### src/rtl/dual_ser_pkg.sv
// Shared types and constants for the dual-stream serializer.
//   state_e   : serializer FSM states (IDLE: line quiet, SHIFT: a frame bit is on the line)
//   DEF_WIDTH : default bits per word per stream
//   cnt_width : width of the in-frame bit counter for a given word width
// Optional feature macro: DUAL_SER_PARITY_EN (see dual_seq_serializer.sv).
package dual_ser_pkg;

    typedef enum logic {
        IDLE,
        SHIFT
    } state_e;

    localparam int unsigned DEF_WIDTH = 32;

    // Wide enough to count to WIDTH, which the parity bit index needs.
    function automatic int unsigned cnt_width(input int unsigned width);
        return $clog2(width + 1);
    endfunction

endpackage

### src/rtl/dual_seq_serializer_if.sv
// Word-pair input handshake plus serial output side of the dual-stream serializer.
//   in_valid/in_ready   : pair handshake, transfer on an edge where both are high
//   in_word1/in_word2   : words for stream 1 / stream 2
//   out_en              : downstream advance enable
//   seq1/seq2           : serial streams, MSB first
//   bit_valid           : a real bit is on seq1/seq2 this cycle
//   frame_start/_last   : current bit is first / last of a frame
// Modports: master drives the word side and out_en, slave is the serializer.
// Optional feature macro: DUAL_SER_PARITY_EN (no effect on this interface).
interface dual_seq_serializer_if #(
    parameter int unsigned WIDTH = dual_ser_pkg::DEF_WIDTH
);
    logic             in_valid;
    logic             in_ready;
    logic [WIDTH-1:0] in_word1;
    logic [WIDTH-1:0] in_word2;
    logic             out_en;
    logic             seq1;
    logic             seq2;
    logic             bit_valid;
    logic             frame_start;
    logic             frame_last;

    modport master (
        output in_valid, in_word1, in_word2, out_en,
        input  in_ready, seq1, seq2, bit_valid, frame_start, frame_last
    );

    modport slave (
        input  in_valid, in_word1, in_word2, out_en,
        output in_ready, seq1, seq2, bit_valid, frame_start, frame_last
    );

endinterface

### src/rtl/ser_shift_lane.sv
// One serializer lane: holding-buffer word, MSB-first shift register and,
// with DUAL_SER_PARITY_EN defined, an even-parity flop captured at load.
// Ports:
//   clk, rst  : clock, asynchronous active-high reset
//   capture   : write word into the holding buffer
//   load      : move holding buffer into the shift register
//   shift     : shift left by one, zero fill
//   clear     : clear the shift register
//   par_sel   : (parity builds only) drive the parity flop instead of the MSB
//   word      : incoming word
//   bit_out   : serial bit
module ser_shift_lane #(
    parameter int unsigned WIDTH = 32
) (
    input  logic             clk,
    input  logic             rst,
    input  logic             capture,
    input  logic             load,
    input  logic             shift,
    input  logic             clear,
`ifdef DUAL_SER_PARITY_EN
    input  logic             par_sel,
`endif
    input  logic [WIDTH-1:0] word,
    output logic             bit_out
);

    logic [WIDTH-1:0] hb_q;
    logic [WIDTH-1:0] sr_q;

    always_ff @(posedge clk or posedge rst) begin
        if (rst) begin
            hb_q <= '0;
        end else if (capture) begin
            hb_q <= word;
        end
    end

    always_ff @(posedge clk or posedge rst) begin
        if (rst) begin
            sr_q <= '0;
        end else if (load) begin
            sr_q <= hb_q;
        end else if (shift) begin
            sr_q <= {sr_q[WIDTH-2:0], 1'b0};
        end else if (clear) begin
            sr_q <= '0;
        end
    end

`ifdef DUAL_SER_PARITY_EN
    logic par_q;

    always_ff @(posedge clk or posedge rst) begin
        if (rst) begin
            par_q <= 1'b0;
        end else if (load) begin
            par_q <= ^hb_q;
        end
    end

    assign bit_out = par_sel ? par_q : sr_q[WIDTH-1];
`else
    assign bit_out = sr_q[WIDTH-1];
`endif

endmodule

### src/rtl/dual_seq_serializer.sv
// Dual-stream serializer: accepts 32-bit word pairs over valid/ready and shifts
// them out MSB-first as two lock-stepped serial streams. A one-entry holding
// buffer lets the next pair load on the last bit of the current frame, so
// back-to-back pairs produce a gapless bitstream.
// Ports:
//   clk  : clock, all logic on rising edge
//   rst  : asynchronous active-high reset
//   bus  : dual_seq_serializer_if.slave (handshake, out_en, serial outputs)
// Optional feature macro: DUAL_SER_PARITY_EN appends one even-parity bit per
// stream to every frame (frame length WIDTH+1).
module dual_seq_serializer
    import dual_ser_pkg::*;
#(
    parameter int unsigned WIDTH = DEF_WIDTH
) (
    input  logic                  clk,
    input  logic                  rst,
    dual_seq_serializer_if.slave  bus
);

`ifdef DUAL_SER_PARITY_EN
    localparam int unsigned FRAME = WIDTH + 1;
`else
    localparam int unsigned FRAME = WIDTH;
`endif
    localparam int unsigned CW = cnt_width(WIDTH);
    localparam logic [CW-1:0] LAST_IDX = CW'(FRAME - 1);

    state_e        state_q;
    logic [CW-1:0] cnt_q;
    logic          hb_full_q;

    logic at_last;
    logic load;
    logic shift;
    logic clear;
    logic accept;
    logic bit1;
    logic bit2;

    assign at_last = (state_q == SHIFT) && (cnt_q == LAST_IDX);
    // Loading from IDLE ignores out_en: it puts the MSB on the line, it is not a shift.
    assign load    = hb_full_q && ((state_q == IDLE) || (bus.out_en && at_last));
    assign shift   = (state_q == SHIFT) && bus.out_en && !at_last;
    assign clear   = bus.out_en && at_last && !hb_full_q;

    // The load edge frees the buffer, so a new pair can be taken on that same edge.
    assign bus.in_ready = !hb_full_q || load;
    assign accept       = bus.in_valid && bus.in_ready;

    always_ff @(posedge clk or posedge rst) begin
        if (rst) begin
            state_q   <= IDLE;
            cnt_q     <= '0;
            hb_full_q <= 1'b0;
        end else begin
            hb_full_q <= accept || (hb_full_q && !load);
            unique case (state_q)
                IDLE: begin
                    if (load) begin
                        state_q <= SHIFT;
                        cnt_q   <= '0;
                    end
                end
                SHIFT: begin
                    if (load) begin
                        cnt_q <= '0;
                    end else if (shift) begin
                        cnt_q <= cnt_q + CW'(1);
                    end else if (clear) begin
                        state_q <= IDLE;
                        cnt_q   <= '0;
                    end
                end
                default: begin
                    state_q <= IDLE;
                    cnt_q   <= '0;
                end
            endcase
        end
    end

`ifdef DUAL_SER_PARITY_EN
    logic par_sel;
    assign par_sel = (cnt_q == CW'(WIDTH));
`endif

    ser_shift_lane #(
        .WIDTH (WIDTH)
    ) u_lane1 (
        .clk     (clk),
        .rst     (rst),
        .capture (accept),
        .load    (load),
        .shift   (shift),
        .clear   (clear),
`ifdef DUAL_SER_PARITY_EN
        .par_sel (par_sel),
`endif
        .word    (bus.in_word1),
        .bit_out (bit1)
    );

    ser_shift_lane #(
        .WIDTH (WIDTH)
    ) u_lane2 (
        .clk     (clk),
        .rst     (rst),
        .capture (accept),
        .load    (load),
        .shift   (shift),
        .clear   (clear),
`ifdef DUAL_SER_PARITY_EN
        .par_sel (par_sel),
`endif
        .word    (bus.in_word2),
        .bit_out (bit2)
    );

    assign bus.bit_valid   = (state_q == SHIFT);
    assign bus.seq1        = (state_q == SHIFT) && bit1;
    assign bus.seq2        = (state_q == SHIFT) && bit2;
    assign bus.frame_start = (state_q == SHIFT) && (cnt_q == '0);
    assign bus.frame_last  = at_last;

endmodule

### src/flat_wrapper.sv
// flat-port wrapper written by rule: the top's interface ports become plain ports
module dual_seq_serializer_flat import dual_ser_pkg::*;
#(
    parameter int unsigned WIDTH = DEF_WIDTH
)
  (clk, rst, bus_in_valid, bus_in_word1, bus_in_word2, bus_out_en, bus_in_ready, bus_seq1, bus_seq2, bus_bit_valid, bus_frame_start, bus_frame_last);
  dual_seq_serializer_if #(.WIDTH(WIDTH)) bus_i ();
  input  logic clk;
  input  logic rst;
  input wire logic [$bits(bus_i.in_valid)-1:0] bus_in_valid;
  input wire logic [$bits(bus_i.in_word1)-1:0] bus_in_word1;
  input wire logic [$bits(bus_i.in_word2)-1:0] bus_in_word2;
  input wire logic [$bits(bus_i.out_en)-1:0] bus_out_en;
  output wire logic [$bits(bus_i.in_ready)-1:0] bus_in_ready;
  output wire logic [$bits(bus_i.seq1)-1:0] bus_seq1;
  output wire logic [$bits(bus_i.seq2)-1:0] bus_seq2;
  output wire logic [$bits(bus_i.bit_valid)-1:0] bus_bit_valid;
  output wire logic [$bits(bus_i.frame_start)-1:0] bus_frame_start;
  output wire logic [$bits(bus_i.frame_last)-1:0] bus_frame_last;
  assign bus_i.in_valid = bus_in_valid;
  assign bus_i.in_word1 = bus_in_word1;
  assign bus_i.in_word2 = bus_in_word2;
  assign bus_i.out_en = bus_out_en;
  assign bus_in_ready = bus_i.in_ready;
  assign bus_seq1 = bus_i.seq1;
  assign bus_seq2 = bus_i.seq2;
  assign bus_bit_valid = bus_i.bit_valid;
  assign bus_frame_start = bus_i.frame_start;
  assign bus_frame_last = bus_i.frame_last;
  dual_seq_serializer #(.WIDTH(WIDTH)) u_core (.clk(clk), .rst(rst), .bus(bus_i));
endmodule
### config.mk
export PLATFORM = ihp-sg13g2
export DESIGN_NAME = dual_seq_serializer_flat
export DESIGN_NICKNAME = d
export VERILOG_FILES = /design/src/rtl/dual_ser_pkg.sv /design/src/rtl/dual_seq_serializer_if.sv /design/src/rtl/ser_shift_lane.sv /design/src/rtl/dual_seq_serializer.sv /design/src/flat_wrapper.sv
export SDC_FILE = /design/constraint.sdc
export NUM_CORES = 1
export LEC_CHECK = 0
export BUFFER_PORTS_ARGS = -buffer_cell sg13g2_buf_1
export CORE_ASPECT_RATIO = 1.4
export CORE_MARGIN = 24
export CORE_UTILIZATION = 50
export DETAILED_ROUTE_END_ITERATION = 8
export GPL_TIMING_DRIVEN = 0
export PLACE_DENSITY = 0.76
export SYNTH_ARGS = -nofsm -noshare
export SYNTH_HDL_FRONTEND = slang
export SYNTH_SLANG_ARGS = --single-unit
### constraint.sdc
create_clock -name clk -period 7 [get_ports clk]
set_clock_uncertainty 0.05 [all_clocks]
set_input_delay 0.35 -clock clk [delete_from_list [all_inputs] [get_ports clk]]
set_output_delay 0.35 -clock clk [all_outputs]
set_load 0.01 [all_outputs]
* Word level (Yosys, flattened, before mapping) *
Index checks and enable logic that the tools add are counted.

cells by class
  $add $sub $neg = 1
  eq/ne operators = 3
  multiplexer cells = 15
  bitwise gates (word level) = 1
  reductions and logical operators = 20

operators with widths
  operator                                                                  number
  32-bit 2-to-1 mux                                                         5
  6-bit 2-to-1 mux                                                          4
  6-bit one-hot mux with 2 select lines                                     1
  1-bit logical AND                                                         11
  6-bit by 1-bit adder with 6-bit output (second input constant)            1
  6-bit by 5-bit equality test with 1-bit output (second input constant)    1
  6-bit zero test                                                           1
  1-bit 2-to-1 mux                                                          4
  4-bit inequality test (second input constant)                             1
  1-bit zero test                                                           3
  1-bit logical OR                                                          3
  3-bit nonzero test                                                        1
  2-bit by 1-bit inequality test with 1-bit output (second input constant)  1
  1-bit one-hot mux with 2 select lines                                     1
  2-bit AND reduction                                                       1
  1-bit inverter                                                            1

word-level totals
  flip-flop bits (word level) = 136
  input bits = 68
  output and inout port bits = 6

* Logic depth before layout (Yosys ltp) *
Gate-level depths: netlist of the first run.

  depth in word-level cells = 8
  gate-level depth with buffers = 8

* Cells and area by module *
From an unflattened synthesis of the first run, not the netlist that was laid out.

unflattened totals
  cell total of the unflattened synthesis = 600
  area total of the unflattened synthesis = 10966.2 µm²

modules (own cells, without submodules)
  module               instances  cells an instance  area each (µm²)
  ser_shift_lane       2          272                5061.3
  dual_seq_serializer  1          56                 843.7

* Worst setup path before layout of the first run *
OpenSTA, ideal clock, no wires.

  path kind = in2reg
  start point = input port bus_out_en
  end point = register u_core.u_lane1.hb_q[0]
  setup time = 0.118 ns
  arrival = 1.134 ns
  data required time = 6.832 ns
  slack = 5.698 ns
  cell stages on the path = 7
  cell sequence = and3_1 -> buf_8 -> and4_1 -> o21ai_1 -> buf_8 -> buf_16 -> mux2_1

on the way
  longest elaborated chain between the ends = 5

ends and longest elaborated chain
  element               line                       text
  start, declared       flat_wrapper.sv:13         input wire logic [$bits(bus_i.out_en)-1:0] bus_out_en;
  1-bit logical AND     dual_seq_serializer.sv:43  assign load = hb_full_q && ((state_q == IDLE) || (bus.out_en && at_last));
  1-bit logical OR      dual_seq_serializer.sv:43
  1-bit logical AND     dual_seq_serializer.sv:43
  1-bit logical OR      dual_seq_serializer.sv:48  assign bus.in_ready = !hb_full_q || load;
  1-bit logical AND     dual_seq_serializer.sv:49  assign accept = bus.in_valid && bus.in_ready;
  end signal, assigned  ser_shift_lane.sv:35       hb_q <= word;
  end, declared         ser_shift_lane.sv:28       logic [WIDTH-1:0] hb_q;

Every way passes these cells.
A chain may end at the register's enable or synchronous reset.

* Worst setup path in the final report of the first run *
  start point = register u_core.cnt_q[0]
  end point = register u_core.u_lane2.hb_q[19]

on the way
  longest elaborated chain between the ends = 7

ends and longest elaborated chain
  element                                         line                       text
  start, declared                                 dual_seq_serializer.sv:30  logic [CW-1:0] cnt_q;
  start signal, assigned                          dual_seq_serializer.sv:69  cnt_q <= cnt_q + CW'(1);
  6-bit by 5-bit equality test with 1-bit output  dual_seq_serializer.sv:41  assign at_last = (state_q == SHIFT) && (cnt_q == LAST_IDX);
  1-bit logical AND                               dual_seq_serializer.sv:41
  1-bit logical AND                               dual_seq_serializer.sv:43
  1-bit logical OR                                dual_seq_serializer.sv:43
  1-bit logical AND                               dual_seq_serializer.sv:43
  1-bit logical OR                                dual_seq_serializer.sv:48
  1-bit logical AND                               dual_seq_serializer.sv:49
  end signal, assigned                            ser_shift_lane.sv:35
  end, declared                                   ser_shift_lane.sv:28

Every way passes these cells.

==> reports/results.tsv, run 1 <==
stage	metric	value	unit
run_status	status	complete, but fails checks	
run_status	failed_checks	max-fanout violations	
pwr	swShare	0.1886	
detailed_routing	wl_per_cell	28.96	um
detailed_routing	drt_first_iter_violations	229	
logic_synthesis	ys_seq_area_frac	0.6383	
final_layout	fill_cells	941	
sta	finalSetupViolations	0	
hold_path	hold_depth	2	
pwr	p_switching	0.0005533	W
setup_path	r2r-start	u_core.cnt_q[0]	
sta	max_slew.worst_pin.slew	602.6	ps
detailed_routing	vias	4097	
logic_synthesis	yosysWarnings	1	
floorplan	nWellTaps	0	
grt	grt_pass1_wl	29.12	mm
floorplan	dieArea	37250	um2
logic_synthesis	yosysTopAreaCell	dfrbpq_1	
pwr	combinationalPowerShare	0.118	
clock_tree	hold_buffers	0	
grt	overflow	0	
place	io_buffers	73	
grt	antenna_found_initial	0	
setup_path	timing.setup.critical_path_class	register to register	
hold_path	holdCritPathClass	input port to register	
logic_synthesis	ys.flop_type	dfrbpq_1	
detailed_routing	routed_wl	18.80	mm
clock_tree	post-cts-setup-buffers	0	
logic_synthesis	synth_cells	468	
floorplan	core-area	20280	um2
setup_path	endpoint	u_core.u_lane2.hb_q[19]	
floorplan	die_y	219.0	um
setup_path	path_cells	buf_8, and3_1, buf_8, and4_1, o21ai_1, buf_8, buf_1, buf_16, buf_1, mux2_1	
setup_path	reg2regPathDepth	10	
pwr	p_seq_frac	0.554	
pwr	p_int	0.002379	W
logic_synthesis	synthTopCellsByCount	136 x dfrbpq_1, 71 x inv_1, 67 x o21ai_1	
detailed_routing	viasPerCell	6.313	
sta	drv_slew	0	
logic_synthesis	synthTopCellsByArea	dfrbpq_1 64%, mux2_1 11%, a22oi_1 6.9%	
final_layout	syn_to_final_growth	23.44	%
logic_synthesis	synth_top_cell_area_share	0.6383	
clock_tree	clk_pin_slew	20	ps
setup_path	worstPathRequired	7200	ps
sta	rsz0062_at_grt	no	
place	gp_congestion	0.5033	
clock_tree	cts_sinks	136	
pwr	peakVddDrop	2915	uV
pwr	power_frac_clock	0.328	
sta	setup-tns-final	0	ps
detailed_routing	firstDrtPassIters	4	
setup_path	cp_slowest_cell	buf_1	
sta	max_slew_margin	0.7597	
clock_tree	cts_tree	done	
setup_path	crit_top_cell	buf_8	
clock_tree	cts_buffer_depth	3	
floorplan	fp.dieW	170.1	um
clock_tree	numCtsBuffers	49	
floorplan	core.rowCount	44	
pwr	pwr_density_cell	227.6	nW/um2
final_layout	drive_gt1_frac	0.1079	
final_layout	antennaDiodeCount	0	
clock_tree	htree_levels	5	
setup_path	r2r-end	u_core.u_lane2.hb_q[19]	
logic_synthesis	synth_area	10440	um2
setup_path	arrival	2310	ps
place	dpl.hpwl	13.88	mm
pwr	p_leak	569.6	nW
setup_path	crit_fanout	8	
floorplan	initial_core_util	0.5149	
clock_tree	cts-resized-gates	0	
setup_path	worstSetupStartpointType	register	
detailed_routing	drtAntennaViolNets	0	
clock_tree	clk_latency	370	ps
sta	period_share	0.3014	
logic_synthesis	syn_nets	536	
pwr	total_power	0.002933	W
grt	grt_pass1_vias	4341	
sta	hold_viol_final	0	
setup_path	timing.critical_path.slowest_cell_delay	470	ps
logic_synthesis	synth.distinct_cells	25	
grt	grt_usage	0.06913	
sta	min_period	2110	ps
run	cap_viol_max_count	0	
setup_path	reg2reg_slack	4890	ps
setup_path	crit_path_start	u_core.cnt_q[0]	
clock_tree	clock-root-buffer	buf_8	
logic_synthesis	syn_area_per_cell	22.31	um2
final_layout	fin_nets	711	
floorplan	ios	74	
sta	max_freq	473.9	MHz
grt	grt_start_max_net_pins	17	
setup_path	endpoint_kind	register	
sta	drv_fanout	1	
logic_synthesis	ys_ff_latch	136	
logic_synthesis	synth_most_common_cell	dfrbpq_1	
detailed_routing	drc	0	
## cell type report
type / instances / area (um2) / area share
Clock inverter: 8 / 43.55 / 0.003379
Timing Repair Buffer: 124 / 899.9 / 0.06983
Sequential cell: 136 / 6662 / 0.5170
Inverter: 71 / 386.5 / 0.02999
Buffer: 33 / 575.2 / 0.04463
Multi-Input combinational cell: 228 / 2816 / 0.2185
Clock buffer: 49 / 1504 / 0.1167
## how the worst min path moves through the flow
stage	startpoint	end
after floorplan	u_core.u_lane1.sr_q[0]	u_core.u_lane1.sr_q[0]
after global placement	u_core.u_lane1.sr_q[0]	u_core.u_lane1.sr_q[0]
after detailed placement	u_core.u_lane1.sr_q[0]	u_core.u_lane1.sr_q[0]
after CTS	bus_in_valid	u_core.hb_full_q
after global routing	bus_in_word2[15]	u_core.u_lane2.hb_q[15]
final	bus_in_valid	u_core.hb_full_q
## cell usage in the layout (no fill, tap or decap), types with 2 or more instances in the layout
cell type,Yosys,routed
a21oi_1,2,2
buf_16,6,22
buf_2,4,4
a22oi_1,66,66
buf_8,3,36
nand4_1,3,3
buf_4,7,7
o21ai_1,67,67
and4_1,2,2
dfrbpq_1,136,136
xor2_1,2,2
and2_1,3,3
xnor2_1,2,2
nand2b_1,3,3
mux2_1,64,64
nand2_1,6,6
and3_1,2,2
inv_1,71,79
buf_1,13,137
## worst max-delay path, delay by kind of cell, from the launching register on
family,cells,cell delay (ps)
buffers and inverters,6,1190
multiplexers,1,220
flip-flops,1,180
AND/OR/NAND/NOR,2,190
AO/OA/AOI/OAI,1,160
## routing by layer
metal | wire [um] | global-route usage
Metal5 | 0 | 0
Metal4 | 374 | 0
Metal2 | 11060 | 0.1909
Metal3 | 7363 | 0.09568
## power by group through the flow
stage | logic [W] | clock network (W) | registers, W
6_report | 0.000345 | 0.000962 | 0.00163
5_1_grt | 0.000383 | 0.00100 | 0.00165
4_1_cts | 0.000345 | 0.000968 | 0.00163
3_5_place_dp | 0.000339 | 0 | 0.00163
3_3_place_gp | 0.000313 | 0 | 0.00163
2_1_floorplan | 0.000268 | 0 | 0.00160
## stage by stage
stage	utilization	area (um2)	setup slack, ps	std cells	hold WS (ps)
final	0.6356	12890	4890	649	119.0
after global routing	0.6356	12890	4756	649	90.99
after CTS	0.6356	12890	4828	649	100.3
after detailed placement	0.5592	11340	4624	592	240.1
after global placement	0.5410	10970	3360	541	223.9
after floorplan	-	10440	4070	468	213.0
## flip-flops by register name, summed over array words and instances (netlist names)
| register | flops |
|---|---|
| u_core.cnt_q | 6 |
| u_core.u_lane1.sr_q | 32 |
| u_core.u_lane2.sr_q | 32 |
| u_core.u_lane1.hb_q | 32 |
| u_core.hb_full_q | 1 |
| u_core.bus.bit_valid | 1 |
| u_core.u_lane2.hb_q | 32 |
## logic make-up (layout without fill, tap and decap cells)
logic type	Yosys count	after routing	synth area share
flops	136	136	0.6383
mux	64	64	0.1113
compound gates	136	136	0.1298
buf+inv	104	285	0.09213
xor+xnor	4	4	0.005563
simple gates	24	24	0.02295
Note: power is estimated with default switching activity, not from simulation.
==> inputs of run 2 (changes only) <==
==> constraint.sdc (replaced) <==
create_clock -name clk -period 2 [get_ports clk]
set_clock_uncertainty 0.05 [all_clocks]
set_input_delay 0.1 -clock clk [delete_from_list [all_inputs] [get_ports clk]]
set_output_delay 0.1 -clock clk [all_outputs]
set_load 0.01 [all_outputs]
==> run 2 against run 1 <==
The run still ends with max-fanout violations unresolved. Clock power increased to 3.5 times the previous value. First-iteration DRC count increased by 0.44%. Final cell count increased by 10%. Flip-flop and latch count unchanged. Wire length increased by 8.0%. Sequential power increased to 3.5 times the previous value. Hold slack got worse by 47 ps. Setup slack got worse by 4600 ps. Total power increased to 3.5 times the previous value. Global-route usage increased by 0.58 points. Design area increased by 8.4%. Critical path type unchanged.
==> reports/results.tsv, run 2 (same netlist as run 1, synthesis figures left out) <==
stage	metric	value	unit	change
floorplan	initial_core_util	0.5149		unchanged
detailed_routing	drt_first_iter_violations	230		was 229
setup_path	crit_fanout	8		unchanged
detailed_routing	routed_wl	20.29	mm	was 18.80 mm
detailed_routing	drc	0		unchanged
pwr	total_power	0.01036	W	was 0.002933 W
final_layout	antennaDiodeCount	0		unchanged
setup_path	cp_slowest_cell	buf_1		unchanged
grt	antenna_found_initial	0		unchanged
clock_tree	htree_levels	5		unchanged
sta	max_freq	568.4	MHz	was 473.9 MHz
clock_tree	clock-root-buffer	buf_8		unchanged
setup_path	timing.setup.critical_path_class	register to register		unchanged
floorplan	nWellTaps	0		unchanged
place	gp_congestion	0.5094		was 0.5033
sta	fin_ws	240.8	ps	was 4890 ps
floorplan	die_y	219.0	um	unchanged
pwr	peakVddDrop	8046	uV	was 2915 uV
place	dpl.hpwl	13.90	mm	was 13.88 mm
clock_tree	clk_latency	370	ps	about the same
floorplan	fp.dieW	170.1	um	unchanged
sta	hold_viol_final	0		unchanged
clock_tree	cts_tree	done		unchanged
place	io_buffers	73		unchanged
final_layout	fin_area	13970	um2	was 12,890 um2
pwr	swShare	0.1899		was 0.1886
place	dpl_worst_slack	-154.5	ps	was 4624 ps
clock_tree	numCtsBuffers	49		unchanged
sta	min_period	1759	ps	was 2110 ps
grt	overflow	0		unchanged
setup_path	crit_top_cell	buf_8		unchanged
pwr	combinationalPowerShare	0.126		was 0.118
floorplan	core-area	20280	um2	unchanged
detailed_routing	wl_metal2	12.22	mm	was 11.06 mm
floorplan	ios	74		unchanged
setup_path	arrival	1950	ps	was 2310 ps
setup_path	worstSetupStartpointType	register		unchanged
clock_tree	cts_buffer_depth	3		unchanged
sta	drv_slew	0		unchanged
pwr	power_frac_clock	0.324		was 0.328
detailed_routing	wl_metal4	456	um	was 374 um
floorplan	dieArea	37250	um2	unchanged
grt	grt_pass1_vias	4640		was 4,341
detailed_routing	vias	4358		was 4,097
setup_path	endpoint_kind	register		unchanged
pwr	p_seq_frac	0.550		was 0.554
run_status	status	complete, but fails checks		unchanged
final_layout	drive_gt1_frac	0.1008		was 0.1079
final_layout	syn_to_final_growth	33.79	%	was 23.44%
setup_path	path_cells	buf_8, and3_1, buf_8, and4_1, o21ai_1, buf_8, buf_4, buf_16, buf_1, mux2_1		was buf_8, and3_1, buf_8, and4_1, o21ai_1, buf_8, buf_1, buf_16, buf_1, mux2_1
clock_tree	clk_pin_slew	20	ps	about the same
grt	grt_start_max_net_pins	17		unchanged
clock_tree	cts_sinks	136		unchanged
detailed_routing	viasPerCell	6.104		was 6.313
final_layout	layout_common_cells	136 x dfrbpq_1, 135 x buf_1, 78 x inv_1		was 137 x buf_1, 136 x dfrbpq_1, 79 x inv_1
sta	max_slew_margin	0.8985		was 0.7597
detailed_routing	drtAntennaViolNets	0		unchanged
final_layout	final_util	0.6888		was 0.6356
sta	period_share	0.8796		was 0.3014
setup_path	timing.critical_path.slowest_cell_delay	220	ps	was 470 ps
sta	drv_fanout	1		unchanged
run	cap_viol_max_count	0		unchanged
setup_path	worstPathRequired	2190	ps	was 7200 ps
grt	grt_pass1_wl	31.82	mm	was 29.12 mm
detailed_routing	wl_metal3	7.616	mm	was 7.363 mm
detailed_routing	firstDrtPassIters	4		unchanged
final_layout	mostFrequentLayoutCell	dfrbpq_1		was buf_1
pwr	pwr_density_cell	741.8	nW/um2	was 227.6 nW/um2
detailed_routing	wl_per_cell	28.42	um	was 28.96 um
grt	grt_usage	0.07489		was 0.06913
sta	max_slew.worst_pin.slew	254.4	ps	was 602.6 ps
pwr	p_int	0.008393	W	was 0.002379 W
floorplan	core.rowCount	44		unchanged
pwr	p_switching	0.001967	W	was 0.0005533 W
hold_path	holdCritPathClass	input port to async pin		was input port to register
place	placed_area	11330	um2	was 11,340 um2
clock_tree	post-cts-setup-buffers	0		unchanged
sta	finalSetupViolations	0		unchanged
run_status	failed_checks	max-fanout violations		unchanged
pwr	p_leak	534.0	nW	was 569.6 nW
final_layout	fill_cells	839		was 941
sta	rsz0062_at_grt	no		unchanged
final_layout	fin_nets	776		was 711
## run 2: cell types whose count changed in the layout (fill, tap and decap cells not counted)
cell           delta
buf_1             -2
dlygate4sd3_1    +66
inv_1             -1
buf_4             +1
inv_2             +1
## run 2: stage by stage
stage / setup TNS [ps] / hold slack, ps / cells
6_report: 0 / 71.59 / 714
5_1_grt: 0 / 67.60 / 714
4_1_cts: 0 / 60.41 / 713
3_5_place_dp: -4996 / 230.1 / 590
3_3_place_gp: 0 / 224.8 / 541
2_1_floorplan: 0 / 146.8 / 468
## run 2: final timing paths
check                                        start                       to  slack (ps)  cells past startpoint
setup / recovery                   u_core.cnt_q[0]   u_core.u_lane2.hb_q[3]         240                     10
hold / removal                                 rst   u_core.u_lane2.sr_q[3]          70                      3
setup reg to reg                   u_core.cnt_q[0]   u_core.u_lane2.hb_q[3]         240                     10
hold reg to reg            u_core.u_lane1.hb_q[22]  u_core.u_lane1.sr_q[22]         240                      2
max in group asynchronous                      rst  u_core.u_lane1.sr_q[23]        1040                      6
min in group clk                   bus_in_word1[7]   u_core.u_lane1.hb_q[7]         230                      3
## run 2: routing by layer
metal / track usage / share of wire
Metal5: 0 / 0
Metal4: 0.0007164 / 0.022
Metal3: 0.1032 / 0.38
Metal2: 0.2067 / 0.60
## run 2: timing repair
action,4_1_cts,5_1_grt
endpoints found under the hold margin,66,0
setup endpoints to repair,40,14
gates resized for setup,1,1
gates cloned,0,0
hold buffers,66,0
## run 2: power groups by stage
stage,Combinational [W],Clock (W),Sequential [W]
2_1_floorplan,0.000939,0,0.00558
3_3_place_gp,0.00109,0,0.00569
3_5_place_dp,0.00118,0,0.00572
4_1_cts,0.00129,0.00337,0.00570
5_1_grt,0.00145,0.00351,0.00578
6_report,0.00131,0.00335,0.00570
## run 2: cell type report
class,instances,area [um2],share of cell area
Buffer,33,575.2,0.04118
Clock buffer,49,1504,0.1077
Clock inverter,8,43.55,0.003118
Inverter,71,388.3,0.02780
Multi-Input combinational cell,228,2816,0.2016
Sequential cell,136,6662,0.4770
Timing Repair Buffer,189,1978,0.1416
## run 2: worst max-delay path, delay by kind of cell, from the launching register on
family                 cells  cell delay [ps]
AOI/OAI and AO/OA          1              170
buffers and inverters      6              820
DFF                        1              170
muxes                      1              220
and+or+nand+nor            2              200
==> inputs of run 3 (changes only) <==
--- a/config.mk
+++ b/config.mk
@@ -5,13 +5,14 @@
 export SDC_FILE = /design/constraint.sdc
 export NUM_CORES = 1
 export LEC_CHECK = 0
+export ABC_AREA = 1
 export BUFFER_PORTS_ARGS = -buffer_cell sg13g2_buf_1
 export CORE_ASPECT_RATIO = 1.4
-export CORE_MARGIN = 24
+export CORE_MARGIN = 35
 export CORE_UTILIZATION = 50
 export DETAILED_ROUTE_END_ITERATION = 8
 export GPL_TIMING_DRIVEN = 0
-export PLACE_DENSITY = 0.76
+export PLACE_DENSITY = 0.75
 export SYNTH_ARGS = -nofsm -noshare
 export SYNTH_HDL_FRONTEND = slang
 export SYNTH_SLANG_ARGS = --single-unit
==> run 3 against run 2 <==
The run still ends with max-fanout violations unresolved. Critical path depth is the same. Setup slack worse by 62 ps. Maximum frequency fell by 3.4%. Final cell count increased by 33%. Synthesized cell count increased by 47%. Largest power group unchanged.
==> reports/results.tsv, run 3 <==
stage	metric	value	unit	change
run_status	status	complete, but fails checks		unchanged
run_status	failed_checks	max-fanout violations		unchanged
clock_tree	clk_pin_slew	30	ps	was 20 ps
pwr	pwr_density_cell	495.3	nW/um2	was 741.8 nW/um2
logic_synthesis	synth.distinct_cells	20		was 25
detailed_routing	wl_metal2	15.20	mm	was 12.22 mm
clock_tree	post-cts-setup-buffers	0		unchanged
clock_tree	htree_levels	5		unchanged
clock_tree	clk_latency	370	ps	about the same
setup_path	crit_fanout	8		unchanged
grt	grt_pass1_wl	40.54	mm	was 31.82 mm
place	io_buffers	72		was 73
run	cap_viol_max_count	0		unchanged
clock_tree	cts_tree	done		unchanged
detailed_routing	vias	5786		was 4,358
setup_path	r2r-end	u_core.u_lane2.hb_q[30]		was u_core.u_lane2.hb_q[3]
floorplan	initial_core_util	0.5161		was 0.5149
detailed_routing	drtAntennaViolNets	0		unchanged
floorplan	nWellTaps	0		unchanged
sta	drv_fanout	1		unchanged
setup_path	crit_path_start	u_core.cnt_q[3]		was u_core.cnt_q[0]
sta	max_freq	549.0	MHz	was 568.4 MHz
detailed_routing	wl_metal4	1.094	mm	was 456 um
setup_path	arrival	2020	ps	was 1950 ps
floorplan	core-area	23110	um2	was 20,280 um2
sta	min_period	1821	ps	was 1759 ps
place	dpl.hpwl	19.07	mm	was 13.90 mm
sta	hold_viol_final	0		unchanged
detailed_routing	firstDrtPassIters	4		unchanged
detailed_routing	top_layer_used	Metal4		unchanged
setup_path	timing.critical_path.slowest_cell_delay	410	ps	was 220 ps
place	gp_congestion	0.5131		was 0.5094
grt	antenna_found_initial	0		unchanged
final_layout	antennaDiodeCount	0		unchanged
setup_path	endpoint_kind	register		unchanged
sta	setup-tns-final	0	ps	unchanged
floorplan	die_y	252.8	um	was 219.0 um
setup_path	endpoint	u_core.u_lane2.hb_q[30]		was u_core.u_lane2.hb_q[3]
detailed_routing	routed_wl	26.02	mm	was 20.29 mm
final_layout	register_area	6662	um2	unchanged
sta	max_slew.worst_pin.slew	295.0	ps	was 254.4 ps
clock_tree	cts_buffer_depth	3		unchanged
floorplan	fp.dieW	200.5	um	was 170.1 um
clock_tree	clock-root-buffer	buf_8		unchanged
logic_synthesis	synthTopCellsByArea	dfrbpq_1 56%, nand3_1 15%, nand2_2 11%		was dfrbpq_1 64%, mux2_1 11%, a22oi_1 6.9%
final_layout	multi_input_area	4307	um2	was 2816 um2
logic_synthesis	synth_most_common_cell	nand3_1		was dfrbpq_1
grt	overflow	0		unchanged
logic_synthesis	ys_ff_latch	136		unchanged
detailed_routing	wl_per_cell	27.31	um	was 28.42 um
floorplan	core.rowCount	47		was 44
final_layout	layout_common_cells	191 x nand3_1, 160 x buf_1, 145 x nand2_1		was 136 x dfrbpq_1, 135 x buf_1, 78 x inv_1
setup_path	timing.setup.critical_path_class	register to register		unchanged
setup_path	reg2reg_slack	180	ps	was 240 ps
sta	max_slew_margin	0.8823		was 0.8985
setup_path	cp_slowest_cell	dlygate4sd3_1		was buf_1
logic_synthesis	synth_area	11930	um2	was 10,440 um2
setup_path	worst-path-buf-inv	5		was 6
final_layout	syn_to_final_growth	30.80	%	was 33.79%
grt	grt_pass1_vias	5805		was 4,640
sta	rsz0062_at_grt	no		unchanged
pwr	peakVddDrop	28720	uV	was 8046 uV
setup_path	r2r-start	u_core.cnt_q[3]		was u_core.cnt_q[0]
grt	grt_start_max_net_pins	17		unchanged
pwr	p_leak	614.9	nW	was 534.0 nW
sta	drv_slew	0		unchanged
detailed_routing	viasPerCell	6.071		was 6.104
clock_tree	numCtsBuffers	49		unchanged
setup_path	critical-path-top-delay-family	buffers and inverters		unchanged
floorplan	dieArea	50690	um2	was 37,250 um2
final_layout	fill_cells	1033		was 839
detailed_routing	drt_first_iter_violations	377		was 230
logic_synthesis	yosysWarnings	1		unchanged
hold_path	holdCritPathClass	input port to async pin		unchanged
setup_path	worst-path-stages	10		unchanged
grt	grt_usage	0.06986		was 0.07489
setup_path	path_cells	nand2_1, inv_1, nand4_1, nand3_1, buf_2, buf_8, buf_1, nand3_1, dlygate4sd3_1, nand2_1		was buf_8, and3_1, buf_8, and4_1, o21ai_1, buf_8, buf_4, buf_16, buf_1, mux2_1
logic_synthesis	syn_nets	754		was 536
floorplan	ios	74		unchanged
logic_synthesis	yosysTopAreaCell	dfrbpq_1		unchanged
detailed_routing	drc	0		unchanged
logic_synthesis	ys_seq_area_frac	0.5586		was 0.6383
logic_synthesis	ys.flop_type	dfrbpq_1		unchanged
final_layout	drive_gt1_frac	0.2214		was 0.1008
logic_synthesis	synth_cells	686		was 468
logic_synthesis	syn_area_per_cell	17.39	um2	was 22.31 um2
final_layout	fin_nets	1015		was 776
logic_synthesis	synthTopCellsByCount	191 x nand3_1, 145 x nand2_1, 136 x dfrbpq_1		was 136 x dfrbpq_1, 71 x inv_1, 67 x o21ai_1
sta	whs	41.60	ps	was 71.59 ps
setup_path	worstPathRequired	2200	ps	was 2190 ps
sta	period_share	0.9107		was 0.8796
setup_path	worstSetupStartpointType	register		unchanged
final_layout	mostFrequentLayoutCell	nand3_1		was dfrbpq_1
logic_synthesis	synth_top_cell_area_share	0.5586		was 0.6383
clock_tree	cts_sinks	136		unchanged
sta	finalSetupViolations	0		unchanged
detailed_routing	wl_metal3	9.727	mm	was 7.616 mm
setup_path	reg2regPathDepth	10		unchanged
run 3: how the worst min path moves through the flow:
stage,cells after the start,endpoint,slack (ps)
after floorplan,2,u_core.u_lane2.hb_q[27],160
after global placement,3,u_core.u_lane1.hb_q[10],230
after detailed placement,3,u_core.u_lane1.hb_q[16],230
after CTS,3,u_core.u_lane1.sr_q[7],10
after global routing,5,u_core.cnt_q[3],20
final,3,u_core.u_lane1.sr_q[7],40
run 3: cell families after synthesis:
group,after synthesis,synth area share
flops,136,0.5586
compound gates,13,0.01019
buf+inv,72,0.08032
simple gates,464,0.3497
xor+xnor,1,0.001217
run 3: final cells by class:
type                    instances  share of cell area
clock inverters                 8            0.002791
repair buffers                210              0.1362
inverters                      19            0.006861
multi-input cells             478              0.2761
clock buffers                  49             0.09641
flip-flops and latches        136              0.4270
plain buffers                  53             0.05466
run 3: what timing repair did:
action	in CTS	in global routing
endpoints found under the hold margin	64	0
setup endpoints to repair	0	32
hold buffers	66	0
resized for setup	0	1
run 3: tightest hold or removal path, delay by kind of cell:
kind                   cells  cell delay, ps
buffers and inverters      3             240
run 3: per-stage QoR:
| step | worst slack [ps] | area [um2] | cells | power, W | utilization |
|---|---|---|---|---|---|
| 5_1_grt | 48.01 | 15600 | 953 | 0.007920 | 0.6751 |
| 4_1_cts | 23.01 | 15600 | 953 | 0.007729 | 0.6750 |
| 3_3_place_gp | -9.605 | 12450 | 758 | 0.004261 | 0.5388 |
| 2_1_floorplan | 454.7 | 11930 | 686 | 0.004170 | - |
| 6_report | 178.5 | 15600 | 953 | 0.007728 | 0.6751 |
| 3_5_place_dp | 63.64 | 12970 | 830 | 0.004288 | 0.5614 |
run 3: per-layer routing:
| metal | vias up | GRT usage |
|---|---|---|
| Metal5 | - | 0 |
| Metal4 | 0 | 0.001782 |
| Metal3 | 179 | 0.09353 |
| Metal2 | 2706 | 0.1937 |
| Metal1 | 2901 | - |
run 3: report_power, final:
part	switching, W	internal [W]	total [W]
Combinational	0.000189	0.000201	0.000390
Clock	0.00100	0.00238	0.00338
Sequential	0.0000777	0.00388	0.00396
